## src/rtl/intr_pkg.sv

```systemverilog
// -----------------------------------------------------------------------------
// intr_pkg
// Shared definitions for the interrupt controller:
//   - FSM state encoding (IDLE / REQ / SERVE)
//   - memory-mapped register address map
//   - interrupt source index constants
//   - zero-extension helper used by the register read mux
// -----------------------------------------------------------------------------
package intr_pkg;

    localparam int NUM_SRC = 4;

    typedef enum logic [1:0] {
        ST_IDLE  = 2'd0,
        ST_REQ   = 2'd1,
        ST_SERVE = 2'd2
    } state_t;

    localparam logic [1:0] ADDR_PENDING = 2'd0;
    localparam logic [1:0] ADDR_MASK    = 2'd1;
    localparam logic [1:0] ADDR_CAUSE   = 2'd2;
    localparam logic [1:0] ADDR_EOI     = 2'd3;

    localparam int SRC_KEYPAD = 0;
    localparam int SRC_TIMER  = 1;
    localparam int SRC_UART   = 2;
    localparam int SRC_EXT    = 3;

    function automatic logic [31:0] zext4(input logic [3:0] v);
        return {28'd0, v};
    endfunction

endpackage

```

## src/rtl/intr_prio_enc.sv

```systemverilog
// -----------------------------------------------------------------------------
// intr_prio_enc
// 4-bit priority encoder, lowest set index wins.
// Ports:
//   req   [3:0] in   request vector
//   idx   [1:0] out  index of lowest set bit (0 when none set)
//   valid       out  any request bit set
// -----------------------------------------------------------------------------
module intr_prio_enc (
    input  logic [3:0] req,
    output logic [1:0] idx,
    output logic       valid
);

    // Scan from the top down so the lowest set bit is the last one written.
    always_comb begin
        idx = 2'd0;
        for (int i = 3; i >= 0; i--) begin
            if (req[i]) begin
                idx = 2'(i);
            end
        end
    end

    assign valid = |req;

endmodule

```

## src/rtl/intr_ctrl.sv

```systemverilog
// -----------------------------------------------------------------------------
// intr_ctrl
// Four-source edge-triggered interrupt controller with pending/mask/cause
// registers and a non-nesting IDLE -> REQ -> SERVE handshake with the CPU.
// Ports:
//   clk            in   system clock, rising edge
//   srst           in   synchronous active-high reset
//   irq_src [3:0]  in   raw source levels; a 0->1 transition is an event
//   inta           in   CPU acknowledge pulse
//   intr           out  registered interrupt request
//   wr_en          in   register write strobe
//   addr    [1:0]  in   0 PENDING (W1C), 1 MASK, 2 CAUSE (RO), 3 EOI (WO)
//   wr_data [31:0] in   write data, bits [3:0] used
//   rd_data [31:0] out  combinational read of the selected register
// -----------------------------------------------------------------------------
module intr_ctrl
    import intr_pkg::*;
#(
    parameter int NSRC = 4
) (
    input  logic            clk,
    input  logic            srst,
    input  logic [NSRC-1:0] irq_src,
    input  logic            inta,
    output logic            intr,
    input  logic            wr_en,
    input  logic [1:0]      addr,
    input  logic [31:0]     wr_data,
    output logic [31:0]     rd_data
);

    state_t          state_reg,   state_next;
    logic            intr_reg,    intr_next;
    logic [NSRC-1:0] pending_reg, pending_next;
    logic [NSRC-1:0] mask_reg,    mask_next;
    logic [2:0]      cause_reg,   cause_next;   // {valid, index[1:0]}
    logic [NSRC-1:0] src_q_reg;

    logic [NSRC-1:0] evt;
    logic [NSRC-1:0] w1c_clr;
    logic [NSRC-1:0] grant_clr;
    logic [NSRC-1:0] active;
    logic [1:0]      grant_idx;
    logic            any_active;
    logic            eoi_wr;

    logic            unused_wr_bits;
    assign unused_wr_bits = ^wr_data[31:NSRC];

    // Rising-edge detection per source against the previous sample.
    generate
        for (genvar gi = 0; gi < NSRC; gi++) begin : g_edge
            assign evt[gi]     = irq_src[gi] & ~src_q_reg[gi];
            assign w1c_clr[gi] = wr_en && (addr == ADDR_PENDING) && wr_data[gi];
        end
    endgenerate

    assign active = pending_reg & mask_reg;
    assign eoi_wr = wr_en && (addr == ADDR_EOI);

    intr_prio_enc u_prio (
        .req   (active),
        .idx   (grant_idx),
        .valid (any_active)
    );

    always_comb begin
        state_next = state_reg;
        intr_next  = intr_reg;
        cause_next = cause_reg;
        mask_next  = mask_reg;
        grant_clr  = '0;

        if (wr_en && (addr == ADDR_MASK)) begin
            mask_next = wr_data[NSRC-1:0];
        end

        case (state_reg)
            ST_IDLE: begin
                intr_next = 1'b0;
                if (any_active) begin
                    state_next = ST_REQ;
                    intr_next  = 1'b1;
                end
            end
            ST_REQ: begin
                // A grant needs something to grant; if the enabled set has
                // drained, the request is withdrawn instead.
                if (inta && any_active) begin
                    state_next           = ST_SERVE;
                    intr_next            = 1'b0;
                    cause_next           = {1'b1, grant_idx};
                    grant_clr[grant_idx] = 1'b1;
                end else if (!any_active) begin
                    state_next = ST_IDLE;
                    intr_next  = 1'b0;
                end
            end
            ST_SERVE: begin
                intr_next = 1'b0;
                if (eoi_wr) begin
                    state_next    = ST_IDLE;
                    cause_next[2] = 1'b0;
                end
            end
            default: begin
                state_next = ST_IDLE;
                intr_next  = 1'b0;
            end
        endcase

        // Clears are applied first so a same-cycle event always wins.
        pending_next = (pending_reg & ~(w1c_clr | grant_clr)) | evt;
    end

    always_ff @(posedge clk) begin
        if (srst) begin
            state_reg   <= ST_IDLE;
            intr_reg    <= 1'b0;
            pending_reg <= '0;
            mask_reg    <= '0;
            cause_reg   <= '0;
            src_q_reg   <= irq_src;   // levels already high do not count as events
        end else begin
            state_reg   <= state_next;
            intr_reg    <= intr_next;
            pending_reg <= pending_next;
            mask_reg    <= mask_next;
            cause_reg   <= cause_next;
            src_q_reg   <= irq_src;
        end
    end

    assign intr = intr_reg;

    always_comb begin
        rd_data = 32'd0;
        case (addr)
            ADDR_PENDING: rd_data = zext4(pending_reg);
            ADDR_MASK:    rd_data = zext4(mask_reg);
            ADDR_CAUSE:   rd_data = {cause_reg[2], 29'd0, cause_reg[1:0]};
            default:      rd_data = 32'd0;
        endcase
    end

endmodule

```

## config.mk

```make
export PLATFORM = asap7
export DESIGN_NAME = intr_ctrl
export DESIGN_NICKNAME = d
export VERILOG_FILES = /design/src/rtl/intr_pkg.sv /design/src/rtl/intr_prio_enc.sv /design/src/rtl/intr_ctrl.sv
export SDC_FILE = /design/constraint.sdc
export NUM_CORES = 1
export LEC_CHECK = 0
export ABC_AREA = 1
export BUFFER_PORTS_ARGS = -buffer_cell BUFx2_ASAP7_75t_R
export CAP_MARGIN = 20
export CORE_MARGIN = 1
export CORE_UTILIZATION = 44
export CORNER = TC
export CTS_CLUSTER_SIZE = 14
export DETAILED_ROUTE_END_ITERATION = 8
export GPL_TIMING_DRIVEN = 0
export HOLD_SLACK_MARGIN = 2.0
export PLACE_DENSITY = 0.8
export SETUP_SLACK_MARGIN = 20.0
export SLEW_MARGIN = 20
export SYNTH_ARGS = -nofsm -noshare
export SYNTH_HDL_FRONTEND = slang
export SYNTH_SLANG_ARGS = --single-unit
```

## constraint.sdc

```tcl
# times in ps, capacitances in fF
create_clock -name clk -period 250 [get_ports clk]
set_clock_uncertainty 20 [all_clocks]
set_input_delay 50 -clock clk [delete_from_list [all_inputs] [get_ports clk]]
set_output_delay 50 -clock clk [all_outputs]
set_load 1 [all_outputs]
```

==> results.cfg, run 1 <==
[timing]
drv_slew = 0
rsz0062_at_grt = true
setup_ws_ps = -2.72
fmax_mhz = 3960
finalHoldViolCount = 0
layout_min_cycle_time_ps = 253
fin_crit_sh = 1.01
max_slew_margin = 0.798
setup_violations = 2
whs_ps = 16.0
tightestPinTransition_ps = 64.6

[die]
core_area_um2 = 33.4
initial_utilization = 0.467
die_area_um2 = 63.2
die_height_um = 7.95
fp.dieW_um = 7.95
rows = 21
boundaryPins = 75

[setup_path]
cp_cell_sequence = INVx1, AND3x1, AO221x1, BUFx3
slowest_delay_ps = 59
regToRegSetupSlack_ps = 16
r2r_start = pending_reg[2]$_SDFF_PP0_
cp_max_fo = 2
worst_ep_arrival_time_ps = 183
worstSetupEndpointType = output port
r2r_cells = 7
start_kind = register
slowest_stage = DFFHQNx1
worstPathRequired_ps = 180
timing.rr.end = cause_reg[1]$_SDFFE_PP0P_
critical_path_class = reg -> out
path_delay_family = flip-flops
worst-path-buf-inv = 2

[placement]
place_congestion = 0.477
dp_hpwl_um = 232
port_buffers = 19
place_inst = 225
dpl_cell_area_um2 = 19.3

[min_path]
holdPathStages = 3
min_to = src_q_reg[2]$_DFF_P_
worstHoldPathType = in -> reg
hp-start = irq_src[2]

[pwr]
powerDensity_nw_per_um2 = 8020
leakage_nw = 22.1
report.power.total_w = 0.000178
ir_worst_vdd_uv = 5010

[cells_and_area]
seqCellArea_um2 = 5.25
final_cell_area_um2 = 22.2
drive_above_1_share = 0.465
antenna_cells = 0
final_cells = 257
area_growth_pct = 42.5
multi_input_area_um2 = 7.23
nNetsFinal = 258
fillers = 184

[routing]
vias = 1250
postRouteWirelength_um = 305
drt-wirelength-per-cell_um = 1.19
drt-pass1-iter-count = 2
dr.first_iter.drc_count = 6
drcViolationCount = 0
postRouteAntennaNets = 0
vias_per_cell = 4.86

[logic_synthesis]
yosys.area.top_type = DFFHQNx1
synth_top_cells_by_area = DFFHQNx1 (34%), BUFx2 (13%), AOI21x1 (8.2%)
synth_xor_area_frac = 0
synth_cells = 138
syn_avg_cell_area_um2 = 0.113
synth_cell_types = 24
synthTopCellsByCount = BUFx2 (28), INVx1 (22), DFFHQNx1 (18)
ys_seq_area_frac = 0.337
synth_top_area_frac = 0.337
synth_warnings = 1
synth.most_common_cell = BUFx2
synth_fa_ha_area_frac = 0
ys_seq_elements = 18
ys_dominant_reg_cell = DFFHQNx1
ys_async_sr_fraction = 0
synth_compound_area_frac = 0.212
synth_comb_area_leader = simple AND/OR/NAND/NOR gates
synthSimpleGateAreaFrac = 0.248
syn_area_um2 = 15.6

[global_routing]
grt_pass1_vias = 1199
grt_max_degree = 11
grt_pass1_wl_um = 481
grt_use_total = 0.0606
grt_overflow = 0

[outcome]
violations = negative setup slack
outcome = complete, but fails checks

[flow_run]
maxCapViolations = 0

[clocking]
clockBufferDepth = 2
clk_pin_slew_ps = 33
cts_buffers = 3
htreeDepth = 1
clk_latency_ps = 46
cts_tree = done
cts.sink_count = 18
cts_root_buf = BUFx2
## cell usage in the layout (no fill, tap or decap), types with 2 or more instances in the layout
cell      instances
NOR2x1            6
AO221x1           2
OA211x2           4
OA21x2            3
NAND2x1          13
BUFx2            53
AND3x1            6
NOR2x2            5
OR2x2             2
AO21x1            2
OR3x1             2
DFFHQNx1         18
AOI21x1          11
BUFx3            24
OAI21x1           3
INVx1            21
INVx2             3
AO22x1            2
TIELOx1          27
## metrics by stage
| stage | worst slack [ps] | util | TNS [ps] |
|---|---|---|---|
| after floorplan | 20.6 | - | 0 |
| after global placement | 10.6 | 0.579 | 0 |
| final | -2.72 | 0.665 | -5.10 |
| after CTS | -2.66 | 0.640 | -5.82 |
| after global routing | -11.7 | 0.665 | -22.8 |
| after detailed placement | 8.82 | 0.579 | 0 |
## cell type report
type,count,area share
plain buffers,28,0.0919
inverters,24,0.0492
clock buffers,4,0.0151
multi-input cells,67,0.326
flip-flops and latches,18,0.236
repair buffers,47,0.173
well taps,42,0.0552
tie cells,27,0.0532
## timing repair
action | in CTS | in global routing
pin swaps | 4 | 5
gates resized for setup | 6 | 2
hold buffers | 8 | 0
setup buffers | 11 | 9
endpoints found under the setup margin | 7 | 9
hold endpoints to repair | 4 | 0
## where the power goes
part	switching [W]	total, W	internal [W]	leakage, nW
registers	0.00000253	0.0000905	0.0000880	4.03
logic	0.0000201	0.0000411	0.0000210	17.7
clock network	0.0000268	0.0000465	0.0000197	0.341
total	0.0000494	0.000178	0.000129	22.1
## worst max-delay path by stage
stage / start / to / cells after the start
after floorplan: pending_reg[0]$_SDFF_PP0_ / cause_reg[0]$_SDFFE_PP0P_ / 6
after global placement: pending_reg[0]$_SDFF_PP0_ / cause_reg[0]$_SDFFE_PP0P_ / 6
after detailed placement: pending_reg[0]$_SDFF_PP0_ / cause_reg[0]$_SDFFE_PP0P_ / 6
after CTS: cause_reg[1]$_SDFFE_PP0P_ / rd_data[1] / 4
after global routing: cause_reg[1]$_SDFFE_PP0P_ / rd_data[1] / 4
final: cause_reg[1]$_SDFFE_PP0P_ / rd_data[1] / 4
## worst reg2reg max path, stage by stage, from the launching register on
cell and delay [ps]:
DFFHQNx1 63, BUFx3 27, NOR2x2 11, NOR2x1 14, AOI21x1 24, NAND2x2 23, BUFx3 25, AOI211x1 13
## layer usage
layer / vias to the layer above / share of wire / global-route usage / routed length (um)
M4: 25 / 0.14 / 0.0355 / 44
M3: 75 / 0.48 / 0.119 / 145
M1: 537 / - / - / -
M6: 0 / 0 / 0 / 0
M2: 613 / 0.31 / 0.113 / 94
M5: 0 / 0.069 / 0.0312 / 21
M7: - / 0 / 0 / 0
## logic make-up after synthesis
kind of cell | after synthesis
flops | 18
other cells | 1
buf+inv | 52
compound gates | 28
simple gates | 39
Power figures use the tool's default switching activity.
==> run 2, diff against run 1 <==
ABC_CLOCK_PERIOD_IN_PS = 250   (was not set)
CELL_PAD_IN_SITES_DETAIL_PLACEMENT = 2   (was not set)
CELL_PAD_IN_SITES_GLOBAL_PLACEMENT = 2   (was not set)
CORE_UTILIZATION = 24   (was 44)
PLACE_DENSITY = not set   (was 0.8)
PLACE_DENSITY_LB_ADDON = 0.1   (was not set)
==> results.cfg, run 2 (same netlist as run 1, synthesis figures left out) <==
[outcome]
outcome = complete, but fails checks
violations = negative setup slack

[clocking]
cts_tree = done
clockBufferDepth = 2
clk_latency_ps = 45
cts_root_buf = BUFx2
htreeDepth = 1
cts.sink_count = 18
cts_buffers = 3
clk_pin_slew_ps = 32

[timing]
fin_crit_sh = 1.02
finalHoldViolCount = 0
drv_slew = 0
fmax_mhz = 3930
rsz0062_at_grt = true
layout_min_cycle_time_ps = 255
setup_ws_ps = -4.51
max_slew_margin = 0.789
setup_violations = 2
tns_ps = -5.57
tightestPinTransition_ps = 67.4

[setup_path]
worst-path-buf-inv = 2
worstSetupEndpointType = output port
path_delay_family = flip-flops
cp_max_fo = 2
cp_cell_sequence = INVx1, AND3x1, AO221x1, BUFx3
worstPathRequired_ps = 180
worst_ep_arrival_time_ps = 185
start_kind = register
critical_path_class = reg -> out
slowest_stage = DFFHQNx1
slowest_delay_ps = 60

[pwr]
leakage_nw = 21.4
ir_worst_vdd_uv = 2090
seq_power_share = 0.529
clockPowerShare = 0.232
power.share.combinational = 0.239
report.power.total_w = 0.000171
switching_power_w = 0.0000498
swShare = 0.292
p_int_w = 0.000121
powerDensity_nw_per_um2 = 7670

[cells_and_area]
fin_util = 0.356
nNetsFinal = 254
drive_above_1_share = 0.457
layout_common_cells = BUFx2 (53), TIELOx1 (27), INVx1 (21)
layout_commonest_cell = BUFx2
area_growth_pct = 42.8
final_cells = 268
antenna_cells = 0

[min_path]
worstHoldPathType = in -> reg

[placement]
place_congestion = 0.509
port_buffers = 19
post-place-ws_ps = 3.04
place_inst = 241
dp_hpwl_um = 294

[die]
rows = 29
initial_utilization = 0.249
die_area_um2 = 101
core_area_um2 = 62.6
boundaryPins = 75
die_height_um = 10.1
fp.dieW_um = 10.1

[routing]
postRouteWirelength_um = 371
dr.first_iter.drc_count = 7
drcViolationCount = 0
drt-wirelength-per-cell_um = 1.38
wl_m2_um = 128
postRouteAntennaNets = 0
vias = 1237
vias_per_cell = 4.62
drt-pass1-iter-count = 2
wl_m4_um = 32
wl_m3_um = 188

[global_routing]
grt_overflow = 0
grt_pass1_wl_um = 576
grt_use_total = 0.0463
grt_max_degree = 11
grt_pass1_vias = 1352

[flow_run]
maxCapViolations = 0
==> run 2: area by class of cell <==
class | instances | area, um^2
Multi-Input combinational cell | 67 | 7.29
Inverter | 24 | 1.09
Buffer | 28 | 2.04
Timing Repair Buffer | 43 | 3.50
Clock buffer | 3 | 0.219
Fill cell | 439 | 40.3
Tap cell | 58 | 1.69
Tie cell | 27 | 1.18
Sequential cell | 18 | 5.25
==> run 2: stage by stage <==
step / instance area [um^2] / hold slack (ps)
after floorplan: 16.7 / 19.4
after global placement: 19.8 / 37.3
after global routing: 22.3 / 13.6
final: 22.3 / 16.9
after CTS: 21.6 / 15.2
after detailed placement: 19.8 / 37.5
==> run 2: power by group through the flow <==
stage | logic (W) | registers [W] | clock network (W)
after floorplan | 0.0000249 | 0.0000945 | 0
after global placement | 0.0000329 | 0.0000948 | 0
after detailed placement | 0.0000331 | 0.0000948 | 0
after CTS | 0.0000385 | 0.0000908 | 0.0000405
after global routing | 0.0000435 | 0.0000906 | 0.0000433
final | 0.0000408 | 0.0000904 | 0.0000396
==> run 2: repair_timing <==
action / CTS / global route
pin swaps: 5 / 4
endpoints found under the setup margin: 8 / 13
hold buffers: 8 / 0
setup buffers: 9 / 7
endpoints found under the hold margin: 4 / 0
gates resized for setup: 8 / 1
==> run 2: final timing paths <==
path	slack (ps)	end	depth (start not counted)	start
min reg2reg	37	pending_reg[3]$_SDFF_PP0_	2	src_q_reg[3]$_DFF_P_
min	17	src_q_reg[0]$_DFF_P_	3	irq_src[0]
max	-5	rd_data[0]	4	cause_reg[0]$_SDFFE_PP0P_
max reg2reg	20	cause_reg[1]$_SDFFE_PP0P_	7	mask_reg[0]$_SDFFE_PP0P_
==> run 2: worst reg2reg max path, stage delays in order, from the launching register on <==
cell      delay, ps
DFFHQNx1         59
BUFx3            24
NOR2x2           15
NOR2x2           19
AOI21x1          23
NAND2x2          21
BUFx6f           24
AOI211x1         14
==> run 2: per-layer routing <==
layer  track usage  share of wire  vias to the layer above
M2          0.0803           0.35                      618
M6               0              0                        0
M4          0.0247          0.086                       28
M1               -              -                      528
M7               0              0                        -
M5          0.0169          0.057                        0
M3           0.102           0.51                       63
